**src/rtl/lsu_mem_port.sv**
```systemverilog
// rtl/lsu_mem_port.sv - load/store unit bridging execute-stage memory requests to a valid/ready data bus (optional LSU_TIMEOUT_EN bus timeout)
module lsu_mem_port #(
    parameter int AWIDTH         = 32,
    parameter int DWIDTH         = 32,
    parameter int TIMEOUT_CYCLES = 16
) (
    input  logic              clk,
    input  logic              rst_n,
    input  logic              req_valid,
    input  logic              req_we,
    input  logic [2:0]        funct3,
    input  logic [AWIDTH-1:0] addr,
    input  logic [DWIDTH-1:0] wdata,
    output logic              stall,
    output logic [DWIDTH-1:0] DataR,
    output logic              resp_valid,
    output logic              fault,
    output logic              bus_valid,
    input  logic              bus_ready,
    output logic              bus_we,
    output logic [AWIDTH-1:0] bus_addr,
    output logic [DWIDTH-1:0] bus_wdata,
    output logic [3:0]        bus_wstrb,
    input  logic [DWIDTH-1:0] bus_rdata,
    input  logic              bus_rvalid
);

    // The lane/extension logic below is written for four byte lanes.
    if (DWIDTH != 32) begin : g_dwidth_check
        $error("lsu_mem_port supports DWIDTH=32 only");
    end
    if (TIMEOUT_CYCLES < 1) begin : g_timeout_check
        $error("lsu_mem_port needs TIMEOUT_CYCLES >= 1");
    end

    typedef enum logic [1:0] {IDLE, REQ, WAIT_R, DONE} state_t;

    state_t            state_q;
    logic              req_we_q;
    logic [2:0]        funct3_q;
    logic [1:0]        a_q;
    logic [DWIDTH-1:0] data_r_q;
    logic              resp_valid_q;
    logic              fault_q;
    logic              bus_valid_q;
    logic              bus_we_q;
    logic [AWIDTH-1:0] bus_addr_q;
    logic [DWIDTH-1:0] bus_wdata_q;
    logic [3:0]        bus_wstrb_q;

`ifdef LSU_TIMEOUT_EN
    localparam int CW = $clog2(TIMEOUT_CYCLES + 1);
    logic [CW-1:0] cnt_q;
`endif

    logic              legal_d;
    logic              aligned_d;
    logic [3:0]        wstrb_d;
    logic [DWIDTH-1:0] wdata_d;
    logic [7:0]        lane_b;
    logic [15:0]       lane_h;
    logic [DWIDTH-1:0] load_d;

    // Request decode: legality, alignment, byte strobes and lane-replicated store data.
    always_comb begin
        legal_d   = 1'b0;
        aligned_d = 1'b0;
        case (funct3)
            3'b000: begin legal_d = 1'b1;    aligned_d = 1'b1;               end
            3'b001: begin legal_d = 1'b1;    aligned_d = ~addr[0];           end
            3'b010: begin legal_d = 1'b1;    aligned_d = (addr[1:0] == 2'b00); end
            3'b100: begin legal_d = ~req_we; aligned_d = 1'b1;               end
            3'b101: begin legal_d = ~req_we; aligned_d = ~addr[0];           end
            default: begin legal_d = 1'b0;   aligned_d = 1'b0;               end
        endcase
        wstrb_d = 4'b0000;
        wdata_d = '0;
        if (req_we) begin
            case (funct3[1:0])
                2'b00: begin
                    wstrb_d = 4'b0001 << addr[1:0];
                    wdata_d = {4{wdata[7:0]}};
                end
                2'b01: begin
                    wstrb_d = addr[1] ? 4'b1100 : 4'b0011;
                    wdata_d = {2{wdata[15:0]}};
                end
                default: begin
                    wstrb_d = 4'b1111;
                    wdata_d = wdata;
                end
            endcase
        end
    end

    // Load lane extraction and sign/zero extension using the latched request.
    always_comb begin
        case (a_q)
            2'd0:    lane_b = bus_rdata[7:0];
            2'd1:    lane_b = bus_rdata[15:8];
            2'd2:    lane_b = bus_rdata[23:16];
            default: lane_b = bus_rdata[31:24];
        endcase
        lane_h = a_q[1] ? bus_rdata[31:16] : bus_rdata[15:0];
        case (funct3_q[1:0])
            2'b00:   load_d = {{24{~funct3_q[2] & lane_b[7]}}, lane_b};
            2'b01:   load_d = {{16{~funct3_q[2] & lane_h[15]}}, lane_h};
            default: load_d = bus_rdata;
        endcase
    end

    // Main FSM: all bus and response outputs are registered here.
    always_ff @(posedge clk) begin
        if (!rst_n) begin
            state_q      <= IDLE;
            req_we_q     <= 1'b0;
            funct3_q     <= 3'b000;
            a_q          <= 2'b00;
            data_r_q     <= '0;
            resp_valid_q <= 1'b0;
            fault_q      <= 1'b0;
            bus_valid_q  <= 1'b0;
            bus_we_q     <= 1'b0;
            bus_addr_q   <= '0;
            bus_wdata_q  <= '0;
            bus_wstrb_q  <= 4'b0000;
`ifdef LSU_TIMEOUT_EN
            cnt_q        <= '0;
`endif
        end else begin
            resp_valid_q <= 1'b0;
            case (state_q)
                IDLE: begin
                    if (req_valid) begin
                        if (legal_d && aligned_d) begin
                            req_we_q    <= req_we;
                            funct3_q    <= funct3;
                            a_q         <= addr[1:0];
                            bus_valid_q <= 1'b1;
                            bus_we_q    <= req_we;
                            bus_addr_q  <= {addr[AWIDTH-1:2], 2'b00};
                            bus_wdata_q <= wdata_d;
                            bus_wstrb_q <= wstrb_d;
`ifdef LSU_TIMEOUT_EN
                            cnt_q       <= '0;
`endif
                            state_q     <= REQ;
                        end else begin
                            fault_q      <= 1'b1;
                            resp_valid_q <= 1'b1;
                            state_q      <= DONE;
                        end
                    end
                end
                REQ: begin
                    if (bus_ready) begin
                        bus_valid_q <= 1'b0;
                        if (req_we_q) begin
                            fault_q      <= 1'b0;
                            resp_valid_q <= 1'b1;
                            state_q      <= DONE;
                        end else begin
`ifdef LSU_TIMEOUT_EN
                            cnt_q        <= '0;
`endif
                            state_q      <= WAIT_R;
                        end
                    end
`ifdef LSU_TIMEOUT_EN
                    else if (cnt_q == CW'(TIMEOUT_CYCLES - 1)) begin
                        bus_valid_q  <= 1'b0;
                        fault_q      <= 1'b1;
                        resp_valid_q <= 1'b1;
                        state_q      <= DONE;
                    end else begin
                        cnt_q <= cnt_q + 1'b1;
                    end
`endif
                end
                WAIT_R: begin
                    if (bus_rvalid) begin
                        data_r_q     <= load_d;
                        fault_q      <= 1'b0;
                        resp_valid_q <= 1'b1;
                        state_q      <= DONE;
                    end
`ifdef LSU_TIMEOUT_EN
                    else if (cnt_q == CW'(TIMEOUT_CYCLES - 1)) begin
                        fault_q      <= 1'b1;
                        resp_valid_q <= 1'b1;
                        state_q      <= DONE;
                    end else begin
                        cnt_q <= cnt_q + 1'b1;
                    end
`endif
                end
                default: begin
                    state_q <= IDLE;
                end
            endcase
        end
    end

    // The pipeline is released in the DONE cycle so it advances exactly once per access.
    assign stall      = req_valid & (state_q != DONE);
    assign DataR      = data_r_q;
    assign resp_valid = resp_valid_q;
    assign fault      = fault_q;
    assign bus_valid  = bus_valid_q;
    assign bus_we     = bus_we_q;
    assign bus_addr   = bus_addr_q;
    assign bus_wdata  = bus_wdata_q;
    assign bus_wstrb  = bus_wstrb_q;

endmodule
```
**config.mk**
```make
export PLATFORM = ihp-sg13g2
export DESIGN_NAME = lsu_mem_port
export DESIGN_NICKNAME = d
export VERILOG_FILES = /design/src/rtl/lsu_mem_port.sv
export SDC_FILE = /design/constraint.sdc
export NUM_CORES = 1
export LEC_CHECK = 0
export ABC_AREA = 1
export BUFFER_PORTS_ARGS = -buffer_cell sg13g2_buf_4
export CAP_MARGIN = 40
export CORE_MARGIN = 35
export CORE_UTILIZATION = 57
export CTS_BUF_LIST = sg13g2_buf_4
export DETAILED_ROUTE_END_ITERATION = 12
export GPL_ROUTABILITY_DRIVEN = 0
export PLACE_DENSITY = 0.95
export RECOVER_POWER = 25
export SYNTH_ARGS = -nofsm -noshare
export SYNTH_HDL_FRONTEND = slang
export SYNTH_SLANG_ARGS = --single-unit
```
**constraint.sdc**
```tcl
create_clock -name clk -period 2.9 [get_ports clk]
set_clock_uncertainty 0.15 [all_clocks]
set_input_delay 0.435 -clock clk [delete_from_list [all_inputs] [get_ports clk]]
set_output_delay 0.435 -clock clk [all_outputs]
set_load 0.02 [all_outputs]
```
Word-level counts from Yosys, hierarchy flattened. Cells that the tools add are included. Widths: inputs -> output; s select.

Register bits after elaboration: 109. Bits of input ports: 105. Output and inout port bits: 105. Logic and storage cells: 85.

Muxes and demuxes: 32. Bitwise logic cells: 6. Reduce and logical (&&, ||, !) cells: 18. Shift-type cells: 1. Eq/ne operators: 17.

Operator list (count): $pmux 32 s2 (2); $mux 32 (1); $pmux 8 s3 (1); $mux 16 (1); $mux 1 (14); $ne 2x2->1 const B (7); $logic_not 2->1 (5); $pmux 1 s3 (3); $eq 2x1->1 const B (4); $mux 2 (4); $mux 4 (2); $pmux 4 s2 (1); $eq 3x3->1 const B (2); $pmux 2 s3 (1); $reduce_and 3->1 (2); $reduce_and 6->1 (1); $reduce_or 2->1 (3); $eq 2x2->1 const B (2); $pmux 1 s2 (2); $reduce_and 4->1 (1); $shl 1x2->4 const A (1); $and 1x1->1 (3); $eq 3x1->1 const B (1); $eq 3x2->1 const B (1); other kinds (7) (9).

Logic depth before layout (Yosys ltp). Gate-level depths: netlist of the first run.

Depth after elaboration: 7. Mapped depth: 11. Depth with buffers taken out: 8.

Least setup slack after synthesis of the first run. No wires, ideal clock.

Path type: input to register. From: input funct3[0]. To: register bus_addr_q[18], in the netlist bus_addr[18]. Slack: 1425 ps. Required time: 2623 ps. Arrival time: 1198 ps. Buffers on the path: 4. Stages: 11. Setup time: 127 ps. Cells stage by stage: buf_8 > nor2_2 > inv_4 > nand2_2 > nand3_1 > nor2_2 > buf_8 > buf_16 > buf_16 > nand2_2 > a21oi_2.

Cells in the longest elaborated chain, start to end: 5. Elaborated cells between the ends (all ways): 13. Classes of those cells: eq/ne: 4; mux: 2; reduce/logical: 7.

Ends and longest elaborated chain: start, declared (RTL line 11) `input logic [2:0] funct3,`; $eq 3x2->1 (tied with other cells) (RTL line 68) `case (funct3)`; $reduce_or 3->1 (no line) / $reduce_or 2->1 (equally long branches); $pmux 1 s2 / $pmux 1 s3 (equally long branches) (RTL line 68); $logic_and 1x1->1 * (RTL line 135) `if (legal_d && aligned_d) begin`; $reduce_and 3->1 (no line) *; end signal, assigned (RTL line 141) `bus_addr_q <= {addr[AWIDTH-1:2], 2'b00};`; end, declared (RTL line 47) `logic [AWIDTH-1:0] bus_addr_q;`.

Mark *: on every way between the ends. The rest lies on a longest branch, timed or not. A chain may end at the register's enable or synchronous reset.

Final worst setup path of the first run.
From: input funct3[1]. To: register bus_wdata_q[27], in the netlist bus_wdata[27].

Cells in the longest elaborated chain, start to end: 5. Elaborated cells between the ends (all ways): 17. Classes of those cells: eq/ne: 5; mux: 4; reduce/logical: 8.

Ends and longest elaborated chain: $eq 3x2->1 (tied with other cells) (RTL line 68); $reduce_or 3->1 (no line) / $reduce_or 2->1 (equally long branches); $pmux 1 s2 / $pmux 1 s3 (equally long branches) (RTL line 68); $logic_and 1x1->1 (RTL line 135); $reduce_and 3->1 (no line); end signal, assigned (RTL line 142) `bus_wdata_q <= wdata_d;`; end, declared (RTL line 48) `logic [DWIDTH-1:0] bus_wdata_q;`.

Several ways; a longest one is shown, not always the timed one.

==> results.yml, run 1 <==
synth:
  yosysSeqAreaShare_pct: 50.2
  synth_cell_types: 25
  number_of_synthesized_register_bits: 109
  synthesis.yosys.warnings: 1
  syn-cell-area_um2: 10600
  syn_avg_cell_area_um2: 14.7
  post_synth_inst_count: 725
pwr:
  worst_ir_drop_on_vdd_v: 0.00294
  pwr-share-seq_pct: 67.2
  power.net_switching_w: 0.000671
  power.combinational.fraction_pct: 16.3
  netSwitchingFraction_pct: 20.6
  power_density_nw_per_um2: 229
  cell_internal_power_dissipation_w: 0.00258
  power.static_leakage_nw: 331
  power.clock.fraction_pct: 16.4
timing:
  slew_headroom_pct: 83.8
  final-setup-viol-count: 0
  hold_violations: 0
  slew_violations: 0
  actual_slew_at_the_worst_max_slew_pin_ns: 0.407
  max_freq_mhz: 588
  finalSetupTns_ns: 0
  rsz_0062_raised_after_global_routing: "no"
  finalHoldWorstSlack_ns: 0.154
  post_route_clock_period_utilization_pct: 58.6
  fanout_violations: 1
  period_minus_slack_ns: 1.70
setup_path:
  startpoint_type: "input pin"
  worst_ep_required_time_ns: 2.92
  critical_path.most_common_cell: "nand2_1"
  timing.critical_path.slowest_cell_delay_ns: 0.23
  critical_path_start_end_classification: "input pin to flop"
  endpoint_kind: "flop"
  worst_ep_arrival_time_ns: 1.72
  critical_path.max_fanout: 8
  crit_chain: "buf_4 > inv_2 > nand2_1 > nand2_1 > nand3_1 > nor2_2 > buf_2 > buf_2 > buf_1 > nand2_1 > a21oi_1"
  critPathBufInv: 5
  slowest_stage: "nor2_2"
  family_with_the_most_delay_on_the_worst_path: "buffers and inverters"
grt:
  grt_first_pass_wirelength_um: 43400
  pin_count_of_the_biggest_net_entering_global_routing: 17
  number_of_global_route_vias_before_repair: 5987
  grt_util_all_layers_pct: 9.07
  antenna_found_initial: 0
  global_route.overflow_total: 0
hold_path:
  min_path_type: "flop to flop"
clock_network:
  cts_buffer_depth: 2
  clock_edge_transition_at_the_registers_on_the_reported_setup_and_hold_paths_ns: 0.05
  hold_fix_buffers_cts: 0
  clock_sink_count: 109
  postCtsResizedCells: 0
  clk_latency_ns: 0.29
  cts-root-buf: "buf_4"
  tritoncts_clock_tree: "done"
  post_cts.repair.setup_buffers: 0
  h-tree-depth: 4
  cts_buffers: 17
cells_and_area:
  post-route-util_pct: 78.6
  num-nets-final: 1181
  layout.cell_area.non_filler_um2: 14200
  drive_gt1_share_pct: 18.9
  syn_to_final_growth_pct: 33.3
  n_antenna_cell: 0
  layout.cells.non_filler: 1077
floorplan:
  coreArea_um2: 18000
  floorplan.io_pins: 210
  chipWidth_um: 207
  starting_density_of_the_core_pct: 59.0
  placement_rows: 35
  die_h_um: 207
  floorplan.die_area_um2: 42700
  tapCellCount: 0
run_status:
  failing_checks: "max-fanout violations"
  status: "complete, but fails checks"
drt:
  antenna_violating_nets_post_route: 0
  dr_wl_metal4_um: 983
  avgRoutedWirePerCell_um: 27.2
  drt-initial-drc-count: 385
  detail_route.wirelength.metal2_um: 15500
  drcViolationCount: 0
  postRouteWirelength_um: 29300
  detailroute.wirelength.metal3_um: 12800
  drt_pre_antenna_iters: 4
  via_per_inst: 5.46
  detailroute.via_count: 5882
place:
  io_buffers: 207
  place_hpwl_um: 25400
  placed_cells_incl_taps: 1057
  dpl-instance-area_um2: 14300
run:
  cap_viol_max_count: 0
==> kinds of logic after synthesis <==
logic type             count (synthesis)  share of synthesized area [%]
buffers and inverters                 97                           8.53
AND/OR/NAND/NOR                      307                           22.7
flip-flops                           109                           50.2
other                                  2                          0.136
AO/OA/AOI/OAI                        210                           18.5
==> cell usage after synthesis, drive strengths merged <==
| cell type | number | area (um2) |
|---|---|---|
| tielo | 1 | 7.26 |
| nand4 | 18 | 196 |
| o21ai | 57 | 517 |
| nand2b | 5 | 45.4 |
| a22oi | 4 | 43.4 |
| buf | 53 | 659 |
| nand3 | 10 | 90.7 |
| nor3 | 5 | 45.4 |
| inv | 44 | 249 |
| a21oi | 149 | 1410 |
| dfrbpq | 109 | 5340 |
| nand2 | 192 | 1440 |
| tiehi | 1 | 7.26 |
| nor2 | 63 | 468 |
| and3 | 1 | 12.7 |
| nor2b | 13 | 118 |
==> flip-flops by register name (all words and copies together) (netlist names) <==
name	flops
DataR	32
resp_valid	1
bus_wdata	32
bus_addr	30
state_q	2
funct3_q	3
a_q	2
fault	1
bus_we	1
bus_valid	1
bus_wstrb	4
==> layout make-up <==
| type | instances | area (um2) |
|---|---|---|
| Clock buffer | 17 | 247 |
| Clock inverter | 3 | 16.3 |
| Fill cell | 790 | 3850 |
| Inverter | 44 | 249 |
| Multi-Input combinational cell | 517 | 4380 |
| Sequential cell | 109 | 5340 |
| Tie cell | 111 | 806 |
| Timing Repair Buffer | 276 | 3150 |
==> cell usage in the layout, fill, tap and decap left out <==
| master | netlist | routed |
|---|---|---|
| a21oi_1 | 139 | 139 |
| a21oi_2 | 10 | 10 |
| a22oi_1 | 4 | 4 |
| and3_1 | 1 | 1 |
| buf_1 | 22 | 117 |
| buf_2 | 18 | 2 |
| buf_4 | 4 | 174 |
| dfrbpq_1 | 109 | 109 |
| inv_1 | 41 | 44 |
| inv_2 | 2 | 2 |
| inv_4 | 1 | 1 |
| nand2_1 | 180 | 180 |
| nand2_2 | 12 | 12 |
| nand2b_1 | 5 | 5 |
| nand3_1 | 10 | 10 |
| nand4_1 | 18 | 18 |
| nor2_1 | 60 | 60 |
| nor2_2 | 3 | 3 |
| nor2b_1 | 13 | 13 |
| nor3_1 | 5 | 5 |
| o21ai_1 | 57 | 57 |
| tiehi | 1 | 109 |
| tielo | 1 | 2 |
==> per-stage QoR <==
step / setup WS, ns / power, W
finish: 1.20 / 0.00325
global route: 1.12 / 0.00337
CTS: 1.22 / 0.00329
detailed placement: 0.909 / 0.00277
global placement: 1.00 / 0.00276
floorplan: 1.42 / 0.00251
==> path summary, 6_finish.rpt <==
path / to / slack (ns) / depth (start not counted) / start
worst max-delay path: bus_wdata[27]$_SDFFE_PN0P_ / 1.20 / 11 / funct3[1]
worst min-delay path: bus_wdata[20]$_SDFFE_PN0P_ / 0.15 / 2 / bus_wdata[20]$_SDFFE_PN0P_
worst max register to register: bus_wdata[27]$_SDFFE_PN0P_ / 1.25 / 8 / state_q[0]$_SDFFE_PN0P_
worst min register to register: bus_wdata[20]$_SDFFE_PN0P_ / 0.15 / 2 / bus_wdata[20]$_SDFFE_PN0P_
==> routing by layer <==
layer	up-vias	share of wire, %	track usage [%]
Metal1	3064	-	-
Metal3	169	44	13.9
Metal2	2649	53	23.1
Metal4	0	3.4	0.215
Metal5	-	0	0
==> power groups by stage <==
stage | logic, W | clock network [W] | registers, W
2_1_floorplan | 0.000257 | 0 | 0.00226
3_3_place_gp | 0.000540 | 0 | 0.00222
3_5_place_dp | 0.000551 | 0 | 0.00222
4_1_cts | 0.000554 | 0.000553 | 0.00219
5_1_grt | 0.000585 | 0.000598 | 0.00219
6_report | 0.000532 | 0.000535 | 0.00219
==> tightest hold or removal path, delay by kind of cell, from the launching register on <==
family	cells	cell delay, ns
and+or+nand+nor	1	0.04
DFF	1	0.18
AOI/OAI and AO/OA	1	0.05
Power figures use the tool's default switching activity.
==> run 2, diff against run 1 <==
CORE_UTILIZATION = 48   (was 57)
PLACE_DENSITY = 0.85   (was 0.95)
clock period = 1.4 ns   (was 2.9 ns; I/O delays follow)
==> run 2 against run 1 <==
The flow still finishes with violations (max-fanout violations); global-route usage shrank 0.33 points; combinational power rose by 140%; clock power is 110% higher; cell area up 8.7%; sequential power up 110%; sequential share of layout area shrank 3.0 points; cell count increased by 7.4%; critical path depth decreased by 2; worst hold slack worse by 0.13 ns; via count grew 6.4%; total power up 110%; critical endpoint is now bus_addr[10]$_SDFFE_PN0P_.
==> results.yml, run 2 (synthesis gave the netlist of run 1 again) <==
run_status:
  status: "complete, but fails checks"
  failing_checks: "max-fanout violations"
place:
  place_hpwl_um: 25500
  dpl-instance-area_um2: 14600
  io_buffers: 207
  placed_cells_incl_taps: 1076
drt:
  antenna_violating_nets_post_route: 0
  postRouteWirelength_um: 32300
  detailroute.via_count: 6260
  drt_pre_antenna_iters: 4
  drcViolationCount: 0
  avgRoutedWirePerCell_um: 27.9
  drt-initial-drc-count: 325
  via_per_inst: 5.41
hold_path:
  min_path_type: "input pin to flop"
timing:
  post_route_clock_period_utilization_pct: 98.7
  rsz_0062_raised_after_global_routing: "no"
  final-setup-viol-count: 0
  finalSetupTns_ns: 0
  slew_headroom_pct: 83.3
  slew_violations: 0
  period_minus_slack_ns: 1.38
  fanout_violations: 1
  max_freq_mhz: 724
  actual_slew_at_the_worst_max_slew_pin_ns: 0.420
  hold_violations: 0
clock_network:
  cts_buffers: 17
  cts_buffer_depth: 2
  tritoncts_clock_tree: "done"
  clock_edge_transition_at_the_registers_on_the_reported_setup_and_hold_paths_ns: 0.05
  h-tree-depth: 4
  clock_sink_count: 109
  clk_latency_ns: 0.29
  cts-root-buf: "buf_4"
floorplan:
  placement_rows: 38
  chipWidth_um: 219
  die_h_um: 219
  floorplan.io_pins: 210
  starting_density_of_the_core_pct: 49.8
  tapCellCount: 0
  coreArea_um2: 21400
  floorplan.die_area_um2: 47900
run:
  cap_viol_max_count: 0
setup_path:
  startpoint_type: "input pin"
  critical_path.most_common_cell: "buf_4"
  critical_path_start_end_classification: "input pin to flop"
  worst_ep_arrival_time_ns: 1.40
  worst_ep_required_time_ns: 1.41
  timing.critical_path.slowest_cell_delay_ns: 0.37
  slowest_stage: "dlygate4sd3_1"
  endpoint_kind: "flop"
  critical_path.max_fanout: 8
  crit_chain: "dlygate4sd3_1 > buf_4 > nand2_2 > nand3_1 > nor2_2 > buf_8 > buf_4 > nand2_1 > a21oi_1"
cells_and_area:
  layout.cells.non_filler: 1157
  most_frequent_standard_cell_in_the_layout_excluding_fill_and_tap_cells: "buf_4"
  num-nets-final: 1261
  syn_to_final_growth_pct: 44.9
  n_antenna_cell: 0
  drive_gt1_share_pct: 19.8
  layout.cell_area.non_filler_um2: 15400
  layout.cells.most_common_list: "buf_4 (181), nand2_1 (179), a21oi_1 (138)"
pwr:
  power.static_leakage_nw: 484
  worst_ir_drop_on_vdd_v: 0.00580
  power_w: 0.00693
  power_density_nw_per_um2: 449
grt:
  number_of_global_route_vias_before_repair: 6384
  pin_count_of_the_biggest_net_entering_global_routing: 17
  global_route.overflow_total: 0
  grt_util_all_layers_pct: 8.74
  antenna_found_initial: 0
  grt_first_pass_wirelength_um: 47000
-- run 2: cell count changes in the layout (fill, tap and decap cells not counted), moves of 3 or more --
cell,change
buf_8,+3
buf_4,+7
buf_2,+11
dlygate4sd3_1,+58
-- run 2: layout make-up --
cell class / count / area [um2]
Clock buffer: 17 / 247
Clock inverter: 3 / 16.3
Fill cell: 986 / 5950
Inverter: 44 / 249
Multi-Input combinational cell: 517 / 4390
Sequential cell: 109 / 5340
Tie cell: 111 / 806
Timing Repair Buffer: 356 / 4370
-- run 2: power breakdown --
part	internal [W]	switching, W
clock network	0.000452	0.000663
registers	0.00445	0.0000816
logic	0.000569	0.000707
-- run 2: layer usage --
metal,vias up,global-route usage (%),wire (um)
Metal1,3222,-,-
Metal2,2841,22.5,17600
Metal3,197,13.3,13700
Metal4,0,0.0896,988
Metal5,-,0,0
-- run 2: worst paths after layout --
path | from | to | slack (ns) | cells past startpoint
setup reg to reg | state_q[0]$_SDFFE_PN0P_ | bus_addr[10]$_SDFFE_PN0P_ | 0.09 | 7
hold / removal | bus_rdata[30] | DataR[30]$_SDFFE_PN0P_ | 0.03 | 3
hold reg to reg | bus_wdata[4]$_SDFFE_PN0P_ | bus_wdata[4]$_SDFFE_PN0P_ | 0.15 | 2
setup / recovery | addr[0] | bus_addr[10]$_SDFFE_PN0P_ | 0.02 | 9
-- run 2: through the flow --
step                hold slack, ns  setup slack (ns)  utilization [%]
floorplan                    0.133             0.150                -
global placement             0.140            0.0729             68.1
detailed placement           0.143            0.0138             68.1
CTS                        0.00485            0.0488             73.7
global route               0.00105           0.00380             72.2
finish                      0.0252            0.0181             72.2
-- run 2: timing repair --
action,4_1_cts,5_1_grt
setup buffers,0,3
hold endpoints to repair,59,1
hold buffers,57,1
resized for setup,0,5
endpoints found under the setup margin,0,51
-- run 2: critical path: cells and delay by family --
| kind | cells | cell delay [ns] |
|---|---|---|
| buffers and inverters | 4 | 0.71 |
| AND/OR/NAND/NOR | 4 | 0.39 |
| AO/OA/AOI/OAI | 1 | 0.08 |
==> run 3, diff against run 2 <==
CORE_MARGIN = 17   (was 35)
==> run 3 against run 2 <==
The flow still finishes with violations (max-fanout violations); wire length decreased by 8.6%; register-to-register slack about the same; utilization rose by 1.1 points.
==> results.yml, run 3 (synthesis gave the netlist of run 1 again) <==
run_status:
  status: "complete, but fails checks"
  failing_checks: "max-fanout violations"
clock_network:
  h-tree-depth: 4
  cts_buffers: 17
  cts_buffer_depth: 2
  clock_sink_count: 109
  tritoncts_clock_tree: "done"
  clock_edge_transition_at_the_registers_on_the_reported_setup_and_hold_paths_ns: 0.05
  clk_latency_ns: 0.31
  cts-root-buf: "buf_4"
grt:
  pin_count_of_the_biggest_net_entering_global_routing: 17
  antenna_found_initial: 0
  grt_util_all_layers_pct: 11.6
  grt_first_pass_wirelength_um: 43900
  number_of_global_route_vias_before_repair: 6195
  global_route.overflow_total: 0
drt:
  detailroute.via_count: 6358
  drt-initial-drc-count: 449
  drcViolationCount: 0
  avgRoutedWirePerCell_um: 25.4
  postRouteWirelength_um: 29500
  antenna_violating_nets_post_route: 0
  drt_pre_antenna_iters: 4
  via_per_inst: 5.47
timing:
  final-setup-viol-count: 0
  rsz_0062_raised_after_global_routing: "yes"
  hold_violations: 0
  fanout_violations: 1
  actual_slew_at_the_worst_max_slew_pin_ns: 0.366
  slew_violations: 0
  slew_headroom_pct: 85.4
  period_minus_slack_ns: 1.39
  post_route_clock_period_utilization_pct: 99.3
  max_freq_mhz: 719
setup_path:
  worst_ep_arrival_time_ns: 1.42
  critical_path.max_fanout: 8
  startpoint_type: "input pin"
  endpoint_kind: "flop"
  slowest_stage: "dlygate4sd3_1"
  timing.critical_path.slowest_cell_delay_ns: 0.37
  crit_chain: "dlygate4sd3_1 > buf_4 > nand2_2 > nand3_1 > nor2_2 > buf_2 > buf_8 > nand2_1 > a21oi_1"
  worst_ep_required_time_ns: 1.43
  critical_path_start_end_classification: "input pin to flop"
  regToRegSetupSlack_ns: 0.08
run:
  cap_viol_max_count: 0
floorplan:
  coreArea_um2: 21300
  floorplan.io_pins: 210
  chipWidth_um: 183
  tapCellCount: 0
  die_h_um: 183
  starting_density_of_the_core_pct: 49.9
  floorplan.die_area_um2: 33500
  placement_rows: 38
place:
  place_hpwl_um: 22000
  io_buffers: 207
cells_and_area:
  layout.cells.most_common_list: "buf_4 (181), nand2_1 (179), a21oi_1 (139)"
  most_frequent_standard_cell_in_the_layout_excluding_fill_and_tap_cells: "buf_4"
  drive_gt1_share_pct: 20.3
  num-nets-final: 1267
  post-route-util_pct: 73.2
  n_antenna_cell: 0
  syn_to_final_growth_pct: 46.6
pwr:
  power_density_nw_per_um2: 447
  power_w: 0.00697
  power.static_leakage_nw: 480
  worst_ir_drop_on_vdd_v: 0.0164
hold_path:
  min_path_type: "input pin to flop"
==> run 3: cell count changes in the layout (fill, tap and decap cells not counted), sizes merged <==
cell	previous run	this run
dlygate4sd3	58	68
buf	315	311
==> run 3: worst max-delay path: cells and delay by family <==
| kind | cells | cell delay [ns] |
|---|---|---|
| and+or+nand+nor | 4 | 0.37 |
| buffers and inverters | 4 | 0.75 |
| AOI/OAI and AO/OA | 1 | 0.08 |
==> run 3: area by class of cell <==
cell class	instances	area, um2
Fill cell	939	5700
Tie cell	111	806
Timing Repair Buffer	362	4550
Multi-Input combinational cell	517	4390
Clock inverter	3	16.3
Inverter	44	249
Clock buffer	17	247
Sequential cell	109	5340
==> run 3: final timing paths <==
path,start,endpoint,cells after the start
hold reg to reg,bus_wdata[29]$_SDFFE_PN0P_,bus_wdata[29]$_SDFFE_PN0P_,2
setup / recovery,addr[0],bus_addr[11]$_SDFFE_PN0P_,9
hold / removal,wdata[4],bus_wdata[4]$_SDFFE_PN0P_,5
setup reg to reg,state_q[0]$_SDFFE_PN0P_,bus_addr[11]$_SDFFE_PN0P_,7
==> run 3: what timing repair did <==
| item | 4_1_cts | 5_1_grt |
|---|---|---|
| hold endpoints to repair | 64 | 5 |
| gates resized for setup | 0 | 10 |
| setup buffers | 0 | 2 |
| endpoints found under the setup margin | 0 | 76 |
| hold buffers | 63 | 5 |
==> run 3: metal layers <==
metal / part of all wire, % / global-route usage, % / vias to the layer above / wire [um]
Metal3: 41 / 16.3 / 225 / 12200
Metal1: - / - / 3231 / -
Metal4: 5.2 / 0.482 / 0 / 1530
Metal2: 54 / 31.3 / 2902 / 15800
Metal5: 0 / 0 / - / 0
==> run 3: report_power, final <==
group | total, W | switching, W | internal, W
logic | 0.00130 | 0.000701 | 0.000597
registers | 0.00454 | 0.0000867 | 0.00445
clock network | 0.00113 | 0.000680 | 0.000452
total | 0.00697 | 0.00147 | 0.00550
==> run 3: per-stage QoR <==
step	TNS (ns)	hold slack (ns)	worst slack (ns)	cells	cell area (um2)
final	0	0.0215	0.00979	1163	15600
after global routing	-0.0374	0.00146	-0.0178	1163	15600
after global placement	0	0.142	0.0378	1073	14500
after CTS	0	0.00236	0.0137	1156	15800
after floorplan	0	0.133	0.150	834	11400
after detailed placement	-0.0311	0.148	-0.0257	1073	14500
